$ cat src/rtl/jk_bank_arbiter.sv
// Round-robin arbiter that sequences hold/reset/set/toggle commands onto a shared jk-cell bank.
// Define JK_VERIFY_EN to add the SETTLE read-back compare and the sticky ERR flag.
module jk_bank_arbiter #(
    parameter int NREQ  = 4,
    parameter int WIDTH = 8
) (
    input  logic                     CLK,
    input  logic                     RST,
    input  logic [NREQ-1:0]          REQ,
    input  logic [2*NREQ-1:0]        OP,
    input  logic [WIDTH*NREQ-1:0]    MASK,
    output logic [NREQ-1:0]          ACK,
    output logic [$clog2(NREQ)-1:0]  GNT_ID,
    output logic                     BUSY,
    output logic [WIDTH-1:0]         J,
    output logic [WIDTH-1:0]         K,
    input  logic [WIDTH-1:0]         Q_IN,
    output logic                     ERR
);
    localparam int IDW = $clog2(NREQ);

    localparam logic [1:0] S_IDLE   = 2'd0;
    localparam logic [1:0] S_ISSUE  = 2'd1;
    localparam logic [1:0] S_SETTLE = 2'd2;
    localparam logic [1:0] S_DONE   = 2'd3;

    logic [1:0]       state_q, state_d;
    logic [IDW-1:0]   ptr_q, ptr_d;
    logic [IDW-1:0]   gnt_q, gnt_d;
    logic [1:0]       op_q, op_d;
    logic [WIDTH-1:0] mask_q, mask_d;
    logic [WIDTH-1:0] snap_q, snap_d;
    logic [WIDTH-1:0] j_q, j_d;
    logic [WIDTH-1:0] k_q, k_d;
    logic [NREQ-1:0]  ack_q, ack_d;
    logic             busy_q, busy_d;

    logic             hi_vld;
    logic [IDW-1:0]   hi_id, any_id, pick_id;
    logic [1:0]       req_op;
    logic [WIDTH-1:0] req_mask;

    // Lowest requester at or above the pointer wins; otherwise wrap to the lowest overall.
    always_comb begin
        hi_vld = 1'b0;
        hi_id  = '0;
        any_id = '0;
        for (int i = NREQ - 1; i >= 0; i--) begin
            if (REQ[i]) begin
                any_id = IDW'(i);
                if (IDW'(i) >= ptr_q) begin
                    hi_vld = 1'b1;
                    hi_id  = IDW'(i);
                end
            end
        end
        pick_id = hi_vld ? hi_id : any_id;
    end

    always_comb begin
        req_op   = '0;
        req_mask = '0;
        for (int i = 0; i < NREQ; i++) begin
            if (IDW'(i) == pick_id) begin
                req_op   = OP[2*i +: 2];
                req_mask = MASK[WIDTH*i +: WIDTH];
            end
        end
    end

    always_comb begin
        state_d = state_q;
        ptr_d   = ptr_q;
        gnt_d   = gnt_q;
        op_d    = op_q;
        mask_d  = mask_q;
        snap_d  = snap_q;
        j_d     = '0;
        k_d     = '0;
        ack_d   = '0;
        case (state_q)
            S_IDLE: begin
                if (|REQ) begin
                    state_d = S_ISSUE;
                    gnt_d   = pick_id;
                    op_d    = req_op;
                    mask_d  = req_mask;
                    snap_d  = Q_IN;
                    // OP bit 1 drives J, bit 0 drives K: 01 reset, 10 set, 11 toggle.
                    j_d     = req_op[1] ? req_mask : '0;
                    k_d     = req_op[0] ? req_mask : '0;
                end
            end
            S_ISSUE: begin
`ifdef JK_VERIFY_EN
                state_d = S_SETTLE;
`else
                state_d = S_DONE;
                ack_d[gnt_q] = 1'b1;
`endif
            end
            S_SETTLE: begin
                state_d = S_DONE;
                ack_d[gnt_q] = 1'b1;
            end
            S_DONE: begin
                state_d = S_IDLE;
                ptr_d   = (gnt_q == IDW'(NREQ - 1)) ? '0 : gnt_q + 1'b1;
            end
            default: state_d = S_IDLE;
        endcase
        busy_d = (state_d != S_IDLE);
    end

    always_ff @(posedge CLK or posedge RST) begin
        if (RST) begin
            state_q <= S_IDLE;
            ptr_q   <= '0;
            gnt_q   <= '0;
            op_q    <= '0;
            mask_q  <= '0;
            snap_q  <= '0;
            j_q     <= '0;
            k_q     <= '0;
            ack_q   <= '0;
            busy_q  <= 1'b0;
        end else begin
            state_q <= state_d;
            ptr_q   <= ptr_d;
            gnt_q   <= gnt_d;
            op_q    <= op_d;
            mask_q  <= mask_d;
            snap_q  <= snap_d;
            j_q     <= j_d;
            k_q     <= k_d;
            ack_q   <= ack_d;
            busy_q  <= busy_d;
        end
    end

`ifdef JK_VERIFY_EN
    logic [WIDTH-1:0] exp_q, exp_d;
    logic             err_q, err_d;

    always_comb begin
        exp_d = exp_q;
        err_d = err_q;
        if (state_q == S_ISSUE) begin
            case (op_q)
                2'b01:   exp_d = snap_q & ~mask_q;
                2'b10:   exp_d = snap_q | mask_q;
                2'b11:   exp_d = snap_q ^ mask_q;
                default: exp_d = snap_q;
            endcase
        end
        if (state_q == S_SETTLE && Q_IN != exp_q) begin
            err_d = 1'b1;
        end
    end

    always_ff @(posedge CLK or posedge RST) begin
        if (RST) begin
            exp_q <= '0;
            err_q <= 1'b0;
        end else begin
            exp_q <= exp_d;
            err_q <= err_d;
        end
    end

    assign ERR = err_q;
`else
    // Command fields and snapshot only feed the read-back compare, which is absent here.
    logic unused_latched;
    assign unused_latched = ^{snap_q, op_q, mask_q};
    assign ERR = 1'b0;
`endif

    assign ACK    = ack_q;
    assign GNT_ID = gnt_q;
    assign BUSY   = busy_q;
    assign J      = j_q;
    assign K      = k_q;
endmodule

$ cat config.mk
export PLATFORM = ihp-sg13g2
export DESIGN_NAME = jk_bank_arbiter
export DESIGN_NICKNAME = d
export VERILOG_FILES = /design/src/rtl/jk_bank_arbiter.sv
export SDC_FILE = /design/constraint.sdc
export NUM_CORES = 1
export LEC_CHECK = 0
export BUFFER_PORTS_ARGS = -buffer_cell sg13g2_buf_4
export CORE_MARGIN = 22
export CORE_UTILIZATION = 34
export DETAILED_ROUTE_END_ITERATION = 12
export HOLD_SLACK_MARGIN = 0.08
export PLACE_DENSITY = 0.61
export SYNTH_ARGS = -nofsm -noshare
export SYNTH_HDL_FRONTEND = slang
export SYNTH_SLANG_ARGS = --single-unit
$ cat constraint.sdc
create_clock -name CLK -period 1.33 [get_ports CLK]
set_clock_uncertainty 0.05 [all_clocks]
set_input_delay 0.0665 -clock CLK [delete_from_list [all_inputs] [get_ports CLK]]
set_output_delay 0.0665 -clock CLK [all_outputs]
set_load 0.05 [all_outputs]
== Word level (Yosys, flattened, before mapping) ==
Index checks and enable logic that the tools add are counted.
Word-level totals
  register bits after elaboration: 27
  output and inout port bits: 24
Operators by class
  muxes and demuxes: 38
  magnitude comparators: 5
  add/subtract/negate cells: 1
  reduce and logical (&&, ||, !) cells: 7
  equality and inequality tests: 7
Operators by type and width (count)
  2-to-1 mux 8 bit: 10
  2-to-1 mux 2 bit: 17
  2-to-1 mux 1 bit: 8
  equality test 2 bit (second input constant): 3
  one-hot mux 2 bit (3 select lines): 1
  equality test 2 bit (first input constant): 2
  greater-or-equal comparator 1 x 2 -> 1 bit (first input constant): 2
  zero test 2 bit: 2
  2-to-1 mux 4 bit: 1
  OR reduction 4 bit: 1
  < comparator 2 x 3 -> 1 bit (second input constant): 1
  adder 2 x 1 -> 2 bit (second input constant): 1
  demux 1 bit (select 2 bit): 1
  equality test 1 x 2 -> 1 bit (first input constant): 1
  equality test 2 x 1 -> 1 bit (second input constant): 1
  greater-or-equal comparator 2 x 1 -> 1 bit (second input constant): 1
  greater-or-equal comparator 2 bit (first input constant): 1
  AND reduction 2 bit: 1
  nonzero test 2 bit: 1
  OR reduction 2 bit: 1
  logical AND 1 bit: 1

== Logic depth before layout (Yosys ltp) ==
Gate-level depths: netlist of the first run.
  word-level depth: 16
  depth in mapped cells: 8

== Worst setup path before layout of the first run ==
OpenSTA, ideal clock, no wires.
  path type: reg2reg
  start point: reg ptr_q[1]
  end point: reg j_q[3], in the netlist J[3]
  data arrival time: 1004 ps
  library setup time: 119 ps
  buffers on the path: 2
  stages on the path, launching flop included: 9
  slack: 157 ps
  period minus slack after synthesis: 1173 ps
  cell sequence: dfrbpq_1 -> nand2_2 -> nand3_1 -> a21oi_2 -> buf_8 -> mux2_1 -> a22oi_1 -> buf_4 -> nor2_2
On the way
  longest elaborated chain between the ends: 16
  elaborated cells on any way between the ends: 31
  classes of those cells: order compare (3); eq/ne (3); mux (24); reduce/logical (1)
RTL lines
  start: declaration: line 28  | logic [IDW-1:0] ptr_q, ptr_d;
  start signal: assignment: line 129  | ptr_q <= ptr_d;
  greater-or-equal comparator 2 bit: line 51  | if (IDW'(i) >= ptr_q) begin
  2-to-1 mux 2 bit / 2-to-1 mux 1 bit (equally long branches): line 51
  2-to-1 mux 2 bit / 2-to-1 mux 1 bit (equally long branches): line 49  | if (REQ[i]) begin
  2-to-1 mux 2 bit / 2-to-1 mux 1 bit (equally long branches): line 51
  2-to-1 mux 2 bit / 2-to-1 mux 1 bit (equally long branches): line 49
  2-to-1 mux 2 bit / 2-to-1 mux 1 bit (equally long branches): line 51
  2-to-1 mux 2 bit / 2-to-1 mux 1 bit (equally long branches): line 49
  2-to-1 mux 2 bit *: line 57  | pick_id = hi_vld ? hi_id : any_id;
  zero test 2 bit: line 64  | if (IDW'(i) == pick_id) begin
  2-to-1 mux 8 bit / 2-to-1 mux 2 bit (equally long branches) (4 in series): line 64
  2-to-1 mux 8 bit *: line 90  | j_d = req_op[1] ? req_mask : '0;
  2-to-1 mux 8 bit *: line 83  | if (|REQ) begin
  2-to-1 mux 8 bit *: line 81  | case (state_q)
  via j_d[3]: line 33  | logic [WIDTH-1:0] j_q, j_d;
  end signal: assignment: line 134  | j_q <= j_d;
  end: declaration: line 33
Mark *: on every way through the listed nets, which the timed path passes. The rest lies on a longest branch.
A chain may end at the register's enable or synchronous reset.

== Worst setup path after layout of the first run ==
Ends and elaborated chain as after synthesis.

==> impl_summary.log, run 1 <==
INFO  metric result_of_the_run = finished clean
INFO  metric dieHeight = 127 um
INFO  metric detail_route.first_pass.iterations = 4
INFO  metric holdCritPathClass = primary input to asynchronous set/reset pin
INFO  metric antenna_found_initial = 0
INFO  metric layout.core_utilization = 53.0%
INFO  metric dpl_cell_area = 3330 um^2
INFO  metric critPathArrivalTime = 1.26 ns
INFO  metric wirelength_metal2 = roughly 3400 um
INFO  metric synth_simple_gate_area_share = between 10% and 20%
INFO  metric most_frequent_cells_in_the_layout = sg13g2_buf_4 (74), sg13g2_dfrbpq_1 (26), sg13g2_inv_1 (13), sg13g2_mux4_1 (8), sg13g2_nor2_1 (7)
INFO  metric ioPinCount = 78
INFO  metric io_buffer_count = 68
INFO  metric cts.htree.levels = 2
INFO  metric synth-xor-area-share = 1.25%
INFO  metric max_freq = 811 MHz
INFO  metric grt_ovf = 0
INFO  metric leakagePower = around 0.22 uW
INFO  metric netSwitchingFraction = 29.1%
INFO  metric timing.final.crit_share = 92.7%
INFO  metric cts_sinks = 26
INFO  metric drcViolationCount = 0
INFO  metric share_of_the_synthesized_area_in_compound_gates_ao_oa_aoi_oai = ~4.3%
INFO  metric critical_path.max_stage_delay = 0.24 ns
INFO  metric ys_types = 30
INFO  metric power.clock.fraction = 9.4%
INFO  metric final-setup-viol-count = 0
INFO  metric path_buf_inv = 2
INFO  metric cts_max_path_buffers = 2
INFO  metric synth_cells = 104
INFO  metric timing.critical_path.fanout_max = 8
INFO  metric final_area = 3450 um^2
INFO  metric area_growth = 48.7%
INFO  metric net-switching-power = 923 uW
INFO  metric num_antenna_cells = 0
INFO  metric crit_chain = nand2_2 -> nand3_1 -> a21oi_2 -> buf_8 -> mux2_2 -> a22oi_1 -> buf_4 -> nor2_2
INFO  metric slew_headroom = 91.2%
INFO  metric grt_first_pass_wirelength = 7950 um
INFO  metric final_critical_path_time_including_i_o_delays_and_setup = 1.23 ns
INFO  metric post-place-ws = 0.0336 ns
INFO  metric cts_bufs_inserted = 5
INFO  metric timing_max_transition_violations_final = 0
INFO  metric syn_avg_cell_area = 22.3 um^2
INFO  metric place_congestion = 0.547
INFO  metric pwr-share-comb = 43.8%
INFO  metric start_util = 35.6%
INFO  metric grt_setup_unrepaired = false
INFO  metric area_inside_the_core_boundary = 6520 um^2
INFO  metric synth_seq_area_share = 54.9%
INFO  metric detailroute.wirelength.metal3 = 2010 um
INFO  metric hold_viol = 0
INFO  metric cp-start-kind = flip-flop
INFO  metric synth_seq_cells = 26
INFO  metric cp.required = 1.36 ns
INFO  metric ys.warnings.count = 1
INFO  metric post_route_cells_drive_above_1_share = 53.5%
INFO  metric netlist_area = 2320 um^2
INFO  metric setup_total_negative_slack = 0 ns
INFO  metric cts_tree = built
INFO  metric mostFrequentLayoutCell = sg13g2_buf_4
INFO  metric path_delay_family = buffers and inverters
INFO  metric worst_path_max_delay_cell = sg13g2_dfrbpq_1
INFO  metric synth_comb_area_leader = multiplexers
INFO  metric synth.net_count = 158
INFO  metric crit_path_class = flip-flop to flip-flop
INFO  metric floorplan.die_area = about 16000 um^2
INFO  metric worst_skew_pair.late_latency = ~0.19 ns
INFO  metric num-nets-final = 239
INFO  metric via_per_inst = 5.15
INFO  metric p_seq_share = 46.8%
INFO  metric clk_pin_slew_worst_paths = 0.05 ns
INFO  metric fp_rows = 21
INFO  metric wl_metal4 = 45 um
INFO  metric n_tap_cell = 0
INFO  metric routed_wirelength = 5440 um
INFO  metric wire_per_inst = 29.4 um
INFO  metric detailedPlacementHpwl = 4670 um
INFO  metric max_fanout_violation_count = 0
INFO  metric cts.hold.buffers_added = 0
INFO  metric place.detailed.instances = 177
INFO  metric grt_usage = 4.80%
INFO  metric drt.antenna.violating_nets = 0
INFO  metric setup.worst_path.end_class = flip-flop
INFO  metric die_w = around 130 um
INFO  metric via_count_of_the_first_global_routing_pass = 1064
INFO  metric power.ir.vdd_worst = 13.4 mV
INFO  metric overall_via_count_from_detail_route = 953
INFO  metric powerDensity = 920 nW/um^2
INFO  metric timing.max_cap.violations = 0
INFO  metric worst_pin_slew = 0.221 ns
INFO  metric cts-root-buf = sg13g2_buf_4
INFO  metric final_cells = 185
INFO  metric dr.first_iter.drc_count = 30
INFO  metric intPower = approximately 2300 uW
INFO  metric mux_contribution_to_synthesized_area = 18.2%
INFO  metric postLayoutSetupSlackWorst = 0.0975 ns
INFO  metric largest_net_degree_at_the_start_of_global_routing = 9
[Yosys cell counts]
library cell,n,area (um^2)
sg13g2_nor3_2,1,16.3
sg13g2_dfrbpq_1,26,1270
sg13g2_buf_1,1,7.26
sg13g2_xnor2_1,2,29.0
sg13g2_inv_2,1,7.26
sg13g2_nand2_1,5,36.3
sg13g2_inv_1,11,59.9
sg13g2_nand2_2,1,10.9
sg13g2_buf_4,1,14.5
sg13g2_buf_2,1,9.07
sg13g2_a21o_1,1,12.7
sg13g2_nor2b_2,5,63.5
sg13g2_nor2_2,3,32.7
sg13g2_mux4_1,8,305
sg13g2_o21ai_1,2,18.1
sg13g2_nor2_1,7,50.8
sg13g2_nor2b_1,6,54.4
sg13g2_nor3_1,2,18.1
sg13g2_or3_2,1,14.5
sg13g2_and2_2,1,10.9
sg13g2_a21oi_2,2,29.0
sg13g2_buf_8,2,47.2
sg13g2_a21oi_1,2,18.1
sg13g2_a22oi_1,2,21.7
sg13g2_mux2_2,5,99.8
sg13g2_nand3_1,1,9.07
sg13g2_nor4_1,1,10.9
sg13g2_nand2b_2,1,14.5
sg13g2_mux2_1,1,18.1
sg13g2_tielo,1,7.26
[cell type report]
cell class	count	area [um^2]
sequential	26	1270
clock buffer	5	72.6
clock inverter	2	10.9
tie	1	7.26
timing repair buffer	79	1120
fill	371	3060
multi-input combinational	60	894
inverter	12	67.1
[metrics by stage]
stage | hold slack, ns | total power [uW]
final | 0.110 | 3170
after global routing | 0.109 | 3320
after CTS | 0.103 | 3170
after detailed placement | 0.271 | 2870
after global placement | 0.251 | 2850
after floorplan | 0.230 | 2450
[state kept, by name (all words and copies together) (netlist names)]
signal	flops
ACK	4
BUSY	1
GNT_ID	2
J	8
K	8
ptr_q	2
state_q	1
[power groups by stage]
stage / clock network [uW] / registers, uW / logic, uW
global placement: 0 / 1490 / 1360
CTS: 310 / 1490 / 1370
detailed placement: 0 / 1500 / 1370
floorplan: 0 / 1760 / 690
global route: 336 / 1510 / 1480
finish: 298 / 1480 / 1390
[worst paths after layout]
check                                startpoint              endpoint  slack [ns]  cells past startpoint
hold reg to reg            ptr_q[0]$_DFFE_PP0P_  ptr_q[0]$_DFFE_PP0P_        0.29                      2
max in group asynchronous                   RST      ACK[1]$_DFF_PP0_        0.83                      3
min in group CLK                       MASK[20]        J[4]$_DFF_PP0_        0.14                      4
setup / recovery           ptr_q[1]$_DFFE_PP0P_        J[3]$_DFF_PP0_         0.1                      8
hold / removal                              RST      ACK[2]$_DFF_PP0_        0.11                      2
setup reg to reg           ptr_q[1]$_DFFE_PP0P_        J[3]$_DFF_PP0_         0.1                      8
[layer usage]
| layer | GRT usage (%) | part of all wire (%) |
|---|---|---|
| Metal5 | 0 | 0 |
| Metal4 | 0 | 0.83 |
| Metal3 | 6.37 | 37 |
| Metal2 | 13.8 | 62 |
[logic make-up (layout without fill, tap and decap cells)]
family / Yosys count / after routing
flops: 26 / 26
xor+xnor: 2 / 2
buf+inv: 17 / 98
other cells: 1 / 1
compound gates: 9 / 9
simple gates: 35 / 35
mux: 14 / 14
[timing repair]
item | 4_1_cts | 5_1_grt
setup buffers | 0 | 1
gates resized for setup | 0 | 1
endpoints found under the setup margin | 0 | 14
No activity file was read; power rests on OpenSTA's default activity.
==> run 2: changes to the inputs <==
--- a/config.mk
+++ b/config.mk
@@ -10,7 +10,7 @@
 export CORE_UTILIZATION = 34
 export DETAILED_ROUTE_END_ITERATION = 12
 export HOLD_SLACK_MARGIN = 0.08
-export PLACE_DENSITY = 0.61
+export PLACE_DENSITY = 0.63
 export SYNTH_ARGS = -nofsm -noshare
 export SYNTH_HDL_FRONTEND = slang
 export SYNTH_SLANG_ARGS = --single-unit
==> run 2 against run 1 <==
Cell count down 0.54%. Critical endpoint is now J[5]$_DFF_PP0_. Total power up 0.34%. First-iteration DRC count up 37%. Die area unchanged. Cell area down 0.16%.
==> impl_summary.log, run 2 (synthesis gave the netlist of run 1 again) <==
INFO  metric clk_pin_slew_worst_paths = 0.05 ns (about the same)
INFO  metric die_w = 127 um (unchanged)
INFO  metric timing.rr.end = J[5]$_DFF_PP0_
INFO  metric critPathArrivalTime = 1.28 ns (+0.02 ns)
INFO  metric via_per_inst = 5.18 (+0.54%)
INFO  metric drcViolationCount = 0 (unchanged)
INFO  metric via_count_of_the_first_global_routing_pass = 1059 (-0.47%)
INFO  metric cp-start-kind = flip-flop
INFO  metric overall_via_count_from_detail_route = 953 (unchanged)
INFO  metric setup_total_negative_slack = 0 ns (unchanged)
INFO  metric grt_setup_unrepaired = false
INFO  metric setup.reg_to_reg.worst_slack = 0.08 ns (-0.02 ns)
INFO  metric num_antenna_cells = 0 (unchanged)
INFO  metric start_util = 35.6% (unchanged)
INFO  metric antenna_found_initial = 0 (unchanged)
INFO  metric power.ir.vdd_worst = 5.10 mV (-62%)
INFO  metric critical_path.max_stage_delay = 0.22 ns (-0.02 ns)
INFO  metric drt.antenna.violating_nets = 0 (unchanged)
INFO  metric place_congestion = 0.556 (+1.8%)
INFO  metric result_of_the_run = finished clean
INFO  metric layout.filler_cells = 367 (-1.1%)
INFO  metric grt_first_pass_wirelength = 8250 um (+3.8%)
INFO  metric worst_path_max_delay_cell = sg13g2_dfrbpq_2
INFO  metric fp_rows = 21 (unchanged)
INFO  metric area_inside_the_core_boundary = 6520 um^2 (unchanged)
INFO  metric worst_skew_pair.late_latency = 0.19 ns (about the same)
INFO  metric max_fanout_violation_count = 0 (unchanged)
INFO  metric multiInputGateArea = 894 um^2 (unchanged)
INFO  metric num-nets-final = 238 (-0.42%)
INFO  metric cts_bufs_inserted = 5 (unchanged)
INFO  metric cts_tree = built
INFO  metric detailedPlacementHpwl = 4800 um (+2.8%)
INFO  metric io_buffer_count = 68 (unchanged)
INFO  metric timing.critical_path.fanout_max = 8 (unchanged)
INFO  metric holdCritPathClass = primary input to asynchronous set/reset pin
INFO  metric setup.worst_path.end_class = flip-flop
INFO  metric layout.core_utilization = 52.9% (-0.084 points)
INFO  metric cts_max_path_buffers = 2 (unchanged)
INFO  metric grt_ovf = 0 (unchanged)
INFO  metric final_cells = 184 (-0.54%)
INFO  metric dr.first_iter.drc_count = 41 (+37%)
INFO  metric post-place-ws = 0.0397 ns (+0.00616 ns)
INFO  metric timing.final.crit_share = 94.2% (+1.5 points)
INFO  metric cts_sinks = 26 (unchanged)
INFO  metric cp.required = 1.36 ns (about the same)
INFO  metric mostFrequentLayoutCell = sg13g2_buf_4
INFO  metric ioPinCount = 78 (unchanged)
INFO  metric routed_wirelength = 5520 um (+1.3%)
INFO  metric max_freq = 798 MHz (-1.6%)
INFO  metric wire_per_inst = 30.0 um (+1.9%)
INFO  metric final_critical_path_time_including_i_o_delays_and_setup = 1.25 ns (+0.0199 ns)
INFO  metric powerDensity = 925 nW/um^2 (+0.50%)
INFO  metric n_tap_cell = 0 (unchanged)
INFO  metric timing_max_transition_violations_final = 0 (unchanged)
INFO  metric cts-root-buf = sg13g2_buf_4
INFO  metric grt_usage = 4.93% (+0.13 points)
INFO  metric storage_cell_area = 1280 um^2 (+0.14%)
INFO  metric crit_path_class = flip-flop to flip-flop
INFO  metric crit_chain = nand2_2 -> nand3_1 -> a21oi_2 -> mux2_2 -> a22oi_1 -> buf_4 -> nor2_2
INFO  metric worst_pin_slew = 0.222 ns (+0.000831 ns)
INFO  metric dieHeight = 127 um (unchanged)
INFO  metric slew_headroom = 91.2% (about the same)
INFO  metric cts.htree.levels = 2 (unchanged)
INFO  metric most_frequent_cells_in_the_layout = sg13g2_buf_4 (74), sg13g2_dfrbpq_1 (25), sg13g2_inv_1 (13), sg13g2_mux4_1 (8), sg13g2_nor2_1 (7)
INFO  metric hold_viol = 0 (unchanged)
INFO  metric leakagePower = 0.221 uW (+1.4%)
INFO  metric post_route_cells_drive_above_1_share = 54.3% (+0.83 points)
INFO  metric reg2reg_from = ptr_q[1]$_DFFE_PP0P_
INFO  metric final-setup-viol-count = 0 (unchanged)
INFO  metric detail_route.first_pass.iterations = 4 (unchanged)
INFO  metric timing.max_cap.violations = 0 (unchanged)
INFO  metric area_growth = 48.5%
INFO  metric place.detailed.instances = 176 (-0.56%)
INFO  metric largest_net_degree_at_the_start_of_global_routing = 9 (unchanged)
INFO  metric floorplan.die_area = 16000 um^2 (unchanged)
INFO  metric postLayoutSetupSlackWorst = 0.0776 ns (-0.0199 ns)
INFO  metric worst_r2r_path_depth = 7 (-1)
INFO  metric fin_hold_ws = 0.140 ns (+0.0305 ns)
-- run 2: cell count changes in the layout (fill, tap and decap cells not counted), sizes merged --
| cell | delta |
|---|---|
| buf | -1 |
-- run 2: final cells by class --
cell class / count / area share (%)
clock buffers: 5 / 2.11
clock inverters: 2 / 0.316
inverters: 12 / 1.95
multi-input cells: 60 / 26.0
flip-flops and latches: 26 / 37.0
tie cells: 1 / 0.211
repair buffers: 78 / 32.4
-- run 2: power breakdown --
group / internal, uW / switching (uW)
combinational: 725 / 675
sequential: 1380 / 105
clock: 143 / 152
-- run 2: per-stage QoR --
| stage | power [uW] | instance area (um^2) |
|---|---|---|
| 5_1_grt | 3340 | 3450 |
| 4_1_cts | 3200 | 3430 |
| 6_report | 3190 | 3450 |
| 2_1_floorplan | 2450 | 2320 |
| 3_5_place_dp | 2900 | 3340 |
| 3_3_place_gp | 2870 | 3340 |
-- run 2: worst max-delay path by stage --
stage                         startpoint              to  cells after the start
floorplan           ptr_q[1]$_DFFE_PP0P_  J[3]$_DFF_PP0_                      8
global placement    ptr_q[1]$_DFFE_PP0P_  J[2]$_DFF_PP0_                      6
detailed placement  ptr_q[1]$_DFFE_PP0P_  J[2]$_DFF_PP0_                      6
CTS                 ptr_q[1]$_DFFE_PP0P_  J[2]$_DFF_PP0_                      6
global route        ptr_q[1]$_DFFE_PP0P_  K[5]$_DFF_PP0_                      7
finish              ptr_q[1]$_DFFE_PP0P_  J[5]$_DFF_PP0_                      7
-- run 2: per-layer routing --
| layer | wire length [um] | up-vias | share of wire, % | track usage (%) |
|---|---|---|---|---|
| Metal2 | 3610 | 411 | 65 | 14.8 |
| Metal3 | 1910 | 2 | 35 | 6.08 |
| Metal1 | - | 540 | - | - |
| Metal4 | 1 | 0 | 0.018 | 0 |
| Metal5 | 0 | - | 0 | 0 |
-- run 2: repair_timing --
action,in CTS,in global routing
resized for setup,0,2
hold buffers,0,0
setup buffers,0,1
endpoints found under the setup margin,0,15
-- run 2: critical path: cells and delay by family, from the launching register on --
kind            cells  cell delay, ns
compound gates      2            0.29
flops               1            0.22
mux                 1            0.22
simple gates        3            0.20
buf+inv             1            0.16
==> run 3: changes to the inputs <==
--- a/config.mk
+++ b/config.mk
@@ -7,10 +7,10 @@
 export LEC_CHECK = 0
 export BUFFER_PORTS_ARGS = -buffer_cell sg13g2_buf_4
 export CORE_MARGIN = 22
-export CORE_UTILIZATION = 34
+export CORE_UTILIZATION = 49
 export DETAILED_ROUTE_END_ITERATION = 12
 export HOLD_SLACK_MARGIN = 0.08
-export PLACE_DENSITY = 0.63
+export PLACE_DENSITY = 0.86
 export SYNTH_ARGS = -nofsm -noshare
 export SYNTH_HDL_FRONTEND = slang
 export SYNTH_SLANG_ARGS = --single-unit
==> constraint.sdc (replaced) <==
create_clock -name CLK -period 1.6 [get_ports CLK]
set_clock_uncertainty 0.05 [all_clocks]
set_input_delay 0.08 -clock CLK [delete_from_list [all_inputs] [get_ports CLK]]
set_output_delay 0.08 -clock CLK [all_outputs]
set_load 0.05 [all_outputs]
==> run 3 against run 2 <==
Total power shrank 21%. Sequential share of layout area grew 1.1 points. Cell count shrank 1.6%. Die area shrank 21%. Critical endpoint is now J[2]$_DFF_PP0_. Cell area shrank 3.1%. Critical path type unchanged. Largest power group unchanged. Fmax shrank 11%. Flip-flop and latch count is the same. First-iteration DRC count grew 7.3%. Clock-buffer cell count is the same.
==> impl_summary.log, run 3 (synthesis gave the netlist of run 1 again) <==
INFO  metric die_w = 113 um (-11%)
INFO  metric result_of_the_run = finished clean
INFO  metric post-place-ws = 0.217 ns (+0.178 ns)
INFO  metric reg2reg_from = ptr_q[1]$_DFFE_PP0P_
INFO  metric setup.worst_path.end_class = flip-flop
INFO  metric cp.required = 1.65 ns (+0.29 ns)
INFO  metric timing.max_cap.violations = 0 (unchanged)
INFO  metric wl_metal4 = 71 um (+7000%)
INFO  metric via_count_of_the_first_global_routing_pass = 1064 (+0.47%)
INFO  metric hold_viol = 0 (unchanged)
INFO  metric slew_headroom = 86.7% (-4.4 points)
INFO  metric crit_path_class = flip-flop to flip-flop
INFO  metric fp_rows = 18 (-14%)
INFO  metric worst_pin_slew = 0.333 ns (+0.111 ns)
INFO  metric leakagePower = 0.116 uW (-48%)
INFO  metric grt_setup_unrepaired = false
INFO  metric postLayoutSetupSlackWorst = 0.194 ns (+0.116 ns)
INFO  metric detailroute.wirelength.metal3 = 2140 um (+12%)
INFO  metric num_antenna_cells = 0 (unchanged)
INFO  metric cts-root-buf = sg13g2_buf_2
INFO  metric timing_max_transition_violations_final = 0 (unchanged)
INFO  metric pwr-share-comb = 43.7% (-0.2 points)
INFO  metric place_congestion = 0.544 (-2.1%)
INFO  metric floorplan.die_area = 12700 um^2 (-21%)
INFO  metric post_cts_resized = 0 (unchanged)
INFO  metric cp-start-kind = flip-flop
INFO  metric most_frequent_cells_in_the_layout = sg13g2_buf_4 (68), sg13g2_dfrbpq_1 (26), sg13g2_inv_1 (13), sg13g2_mux4_1 (8)
INFO  metric setup_total_negative_slack = 0 ns (unchanged)
INFO  metric dr.first_iter.drc_count = 44 (+7.3%)
INFO  metric final-setup-viol-count = 0 (unchanged)
INFO  metric net-switching-power = 763 uW (-18%)
INFO  metric timing.critical_path.fanout_max = 6 (-2)
INFO  metric detailedPlacementHpwl = 4870 um (+1.5%)
INFO  metric overall_via_count_from_detail_route = 1009 (+5.9%)
INFO  metric io_buffer_count = 68 (unchanged)
INFO  metric ioPinCount = 78 (unchanged)
INFO  metric p_seq_share = 48.7% (+1.9 points)
INFO  metric holdCritPathClass = primary input to asynchronous set/reset pin
INFO  metric via_per_inst = 5.57 (+7.6%)
INFO  metric antenna_found_initial = 0 (unchanged)
INFO  metric drcViolationCount = 0 (unchanged)
INFO  metric max_fanout_violation_count = 0 (unchanged)
INFO  metric power.ir.vdd_worst = 4.53 mV (-11%)
INFO  metric netSwitchingFraction = 30.2% (+0.98 points)
INFO  metric cts_max_path_buffers = 2 (unchanged)
INFO  metric storage_cell_area = 1270 um^2 (-0.14%)
INFO  metric final_critical_path_time_including_i_o_delays_and_setup = 1.41 ns (+0.154 ns)
INFO  metric num-nets-final = 235 (-1.3%)
INFO  metric area_growth = 43.9%
INFO  metric area_inside_the_core_boundary = 4670 um^2 (-28%)
INFO  metric mostFrequentLayoutCell = sg13g2_buf_4
INFO  metric power.clock.fraction = 7.6% (-1.7 points)
INFO  metric grt_first_pass_wirelength = 8200 um (-0.62%)
INFO  metric wirelength_metal2 = 3290 um (-8.7%)
INFO  metric timing.final.crit_share = 87.9% (-6.3 points)
INFO  metric cts.htree.levels = 2 (unchanged)
INFO  metric clk_pin_slew_worst_paths = 0.07 ns (+0.02 ns)
INFO  metric dieHeight = 113 um (-11%)
INFO  metric grt_ovf = 0 (unchanged)
INFO  metric post_route_cells_drive_above_1_share = 53.0% (-1.3 points)
INFO  metric setup.reg_to_reg.worst_slack = 0.19 ns (+0.12 ns)
INFO  metric grt_usage = 6.23% (+1.3 points)
INFO  metric fin_hold_ws = 0.114 ns (-0.0266 ns)
INFO  metric detail_route.first_pass.iterations = 4 (unchanged)
INFO  metric start_util = 49.7% (+14 points)
INFO  metric max_freq = 711 MHz (-11%)
INFO  metric cts_sinks = 26 (unchanged)
INFO  metric cts_setup_buffers = 0 (unchanged)
INFO  metric multiInputGateArea = 894 um^2 (unchanged)
INFO  metric largest_net_degree_at_the_start_of_global_routing = 9 (unchanged)
INFO  metric wire_per_inst = 30.4 um (+1.5%)
INFO  metric n_tap_cell = 0 (unchanged)
INFO  metric critPathArrivalTime = 1.45 ns (+0.17 ns)
INFO  metric intPower = 1760 uW (-22%)
INFO  metric layout.filler_cells = 199 (-46%)
INFO  metric worst_skew_pair.late_latency = 0.20 ns (about the same)
INFO  metric cts_bufs_inserted = 5 (unchanged)
INFO  metric critPathLaunch = ptr_q[1]$_DFFE_PP0P_
INFO  metric cts_tree = built
INFO  metric cts.hold.buffers_added = 0 (unchanged)
INFO  metric powerDensity = 755 nW/um^2 (-18%)
INFO  metric drt.antenna.violating_nets = 0 (unchanged)
INFO  metric routed_wirelength = 5510 um (-0.13%)
-- run 3: changes by cell type in the layout (fill, tap and decap cells not counted), sizes merged --
cell,delta
buf,-3
-- run 3: area by class of cell --
| cell class | instances | area share (%) |
|---|---|---|
| clock buffers | 5 | 1.36 |
| clock inverters | 2 | 0.326 |
| inverters | 12 | 2.01 |
| multi-input cells | 60 | 26.8 |
| flip-flops and latches | 26 | 38.1 |
| tie cells | 1 | 0.217 |
| repair buffers | 75 | 31.2 |
-- run 3: critical path: stages (launching register included) --
cell             delay, ns
sg13g2_dfrbpq_1       0.26
sg13g2_nand2_2        0.06
sg13g2_nand3_1        0.10
sg13g2_a21oi_2        0.16
sg13g2_buf_1          0.27
sg13g2_mux4_1         0.31
sg13g2_nor2b_2        0.10
-- run 3: path summary, 6_finish.rpt --
check / endpoint / cells past startpoint
max in group asynchronous: K[5]$_DFF_PP0_ / 3
worst min-delay path: J[3]$_DFF_PP0_ / 2
worst min register to register: ptr_q[0]$_DFFE_PP0P_ / 2
min in group CLK: J[4]$_DFF_PP0_ / 4
worst max-delay path: J[2]$_DFF_PP0_ / 6
worst max register to register: J[2]$_DFF_PP0_ / 6
-- run 3: power groups by stage --
stage | Clock (uW) | Sequential [uW] | Combinational (uW)
2_1_floorplan | 0 | 1470 | 573
3_3_place_gp | 0 | 1240 | 1080
3_5_place_dp | 0 | 1250 | 1120
4_1_cts | 199 | 1230 | 1110
5_1_grt | 221 | 1240 | 1170
6_report | 192 | 1230 | 1100
-- run 3: per-layer routing --
metal	vias up	global-route usage, %	share of wire [%]
Metal1	530	-	-
Metal2	457	18.1	60
Metal3	22	8.19	39
Metal4	0	0	1.3
Metal5	-	0	0
-- run 3: stage by stage --
step / util (%) / instance area (um^2) / cells / power [uW]
after floorplan: - / 2320 / 104 / 2040
after global placement: 70.3 / 3280 / 174 / 2320
after detailed placement: 70.3 / 3280 / 174 / 2360
after CTS: 71.5 / 3340 / 181 / 2540
after global routing: 71.5 / 3340 / 181 / 2630
final: 71.5 / 3340 / 181 / 2520
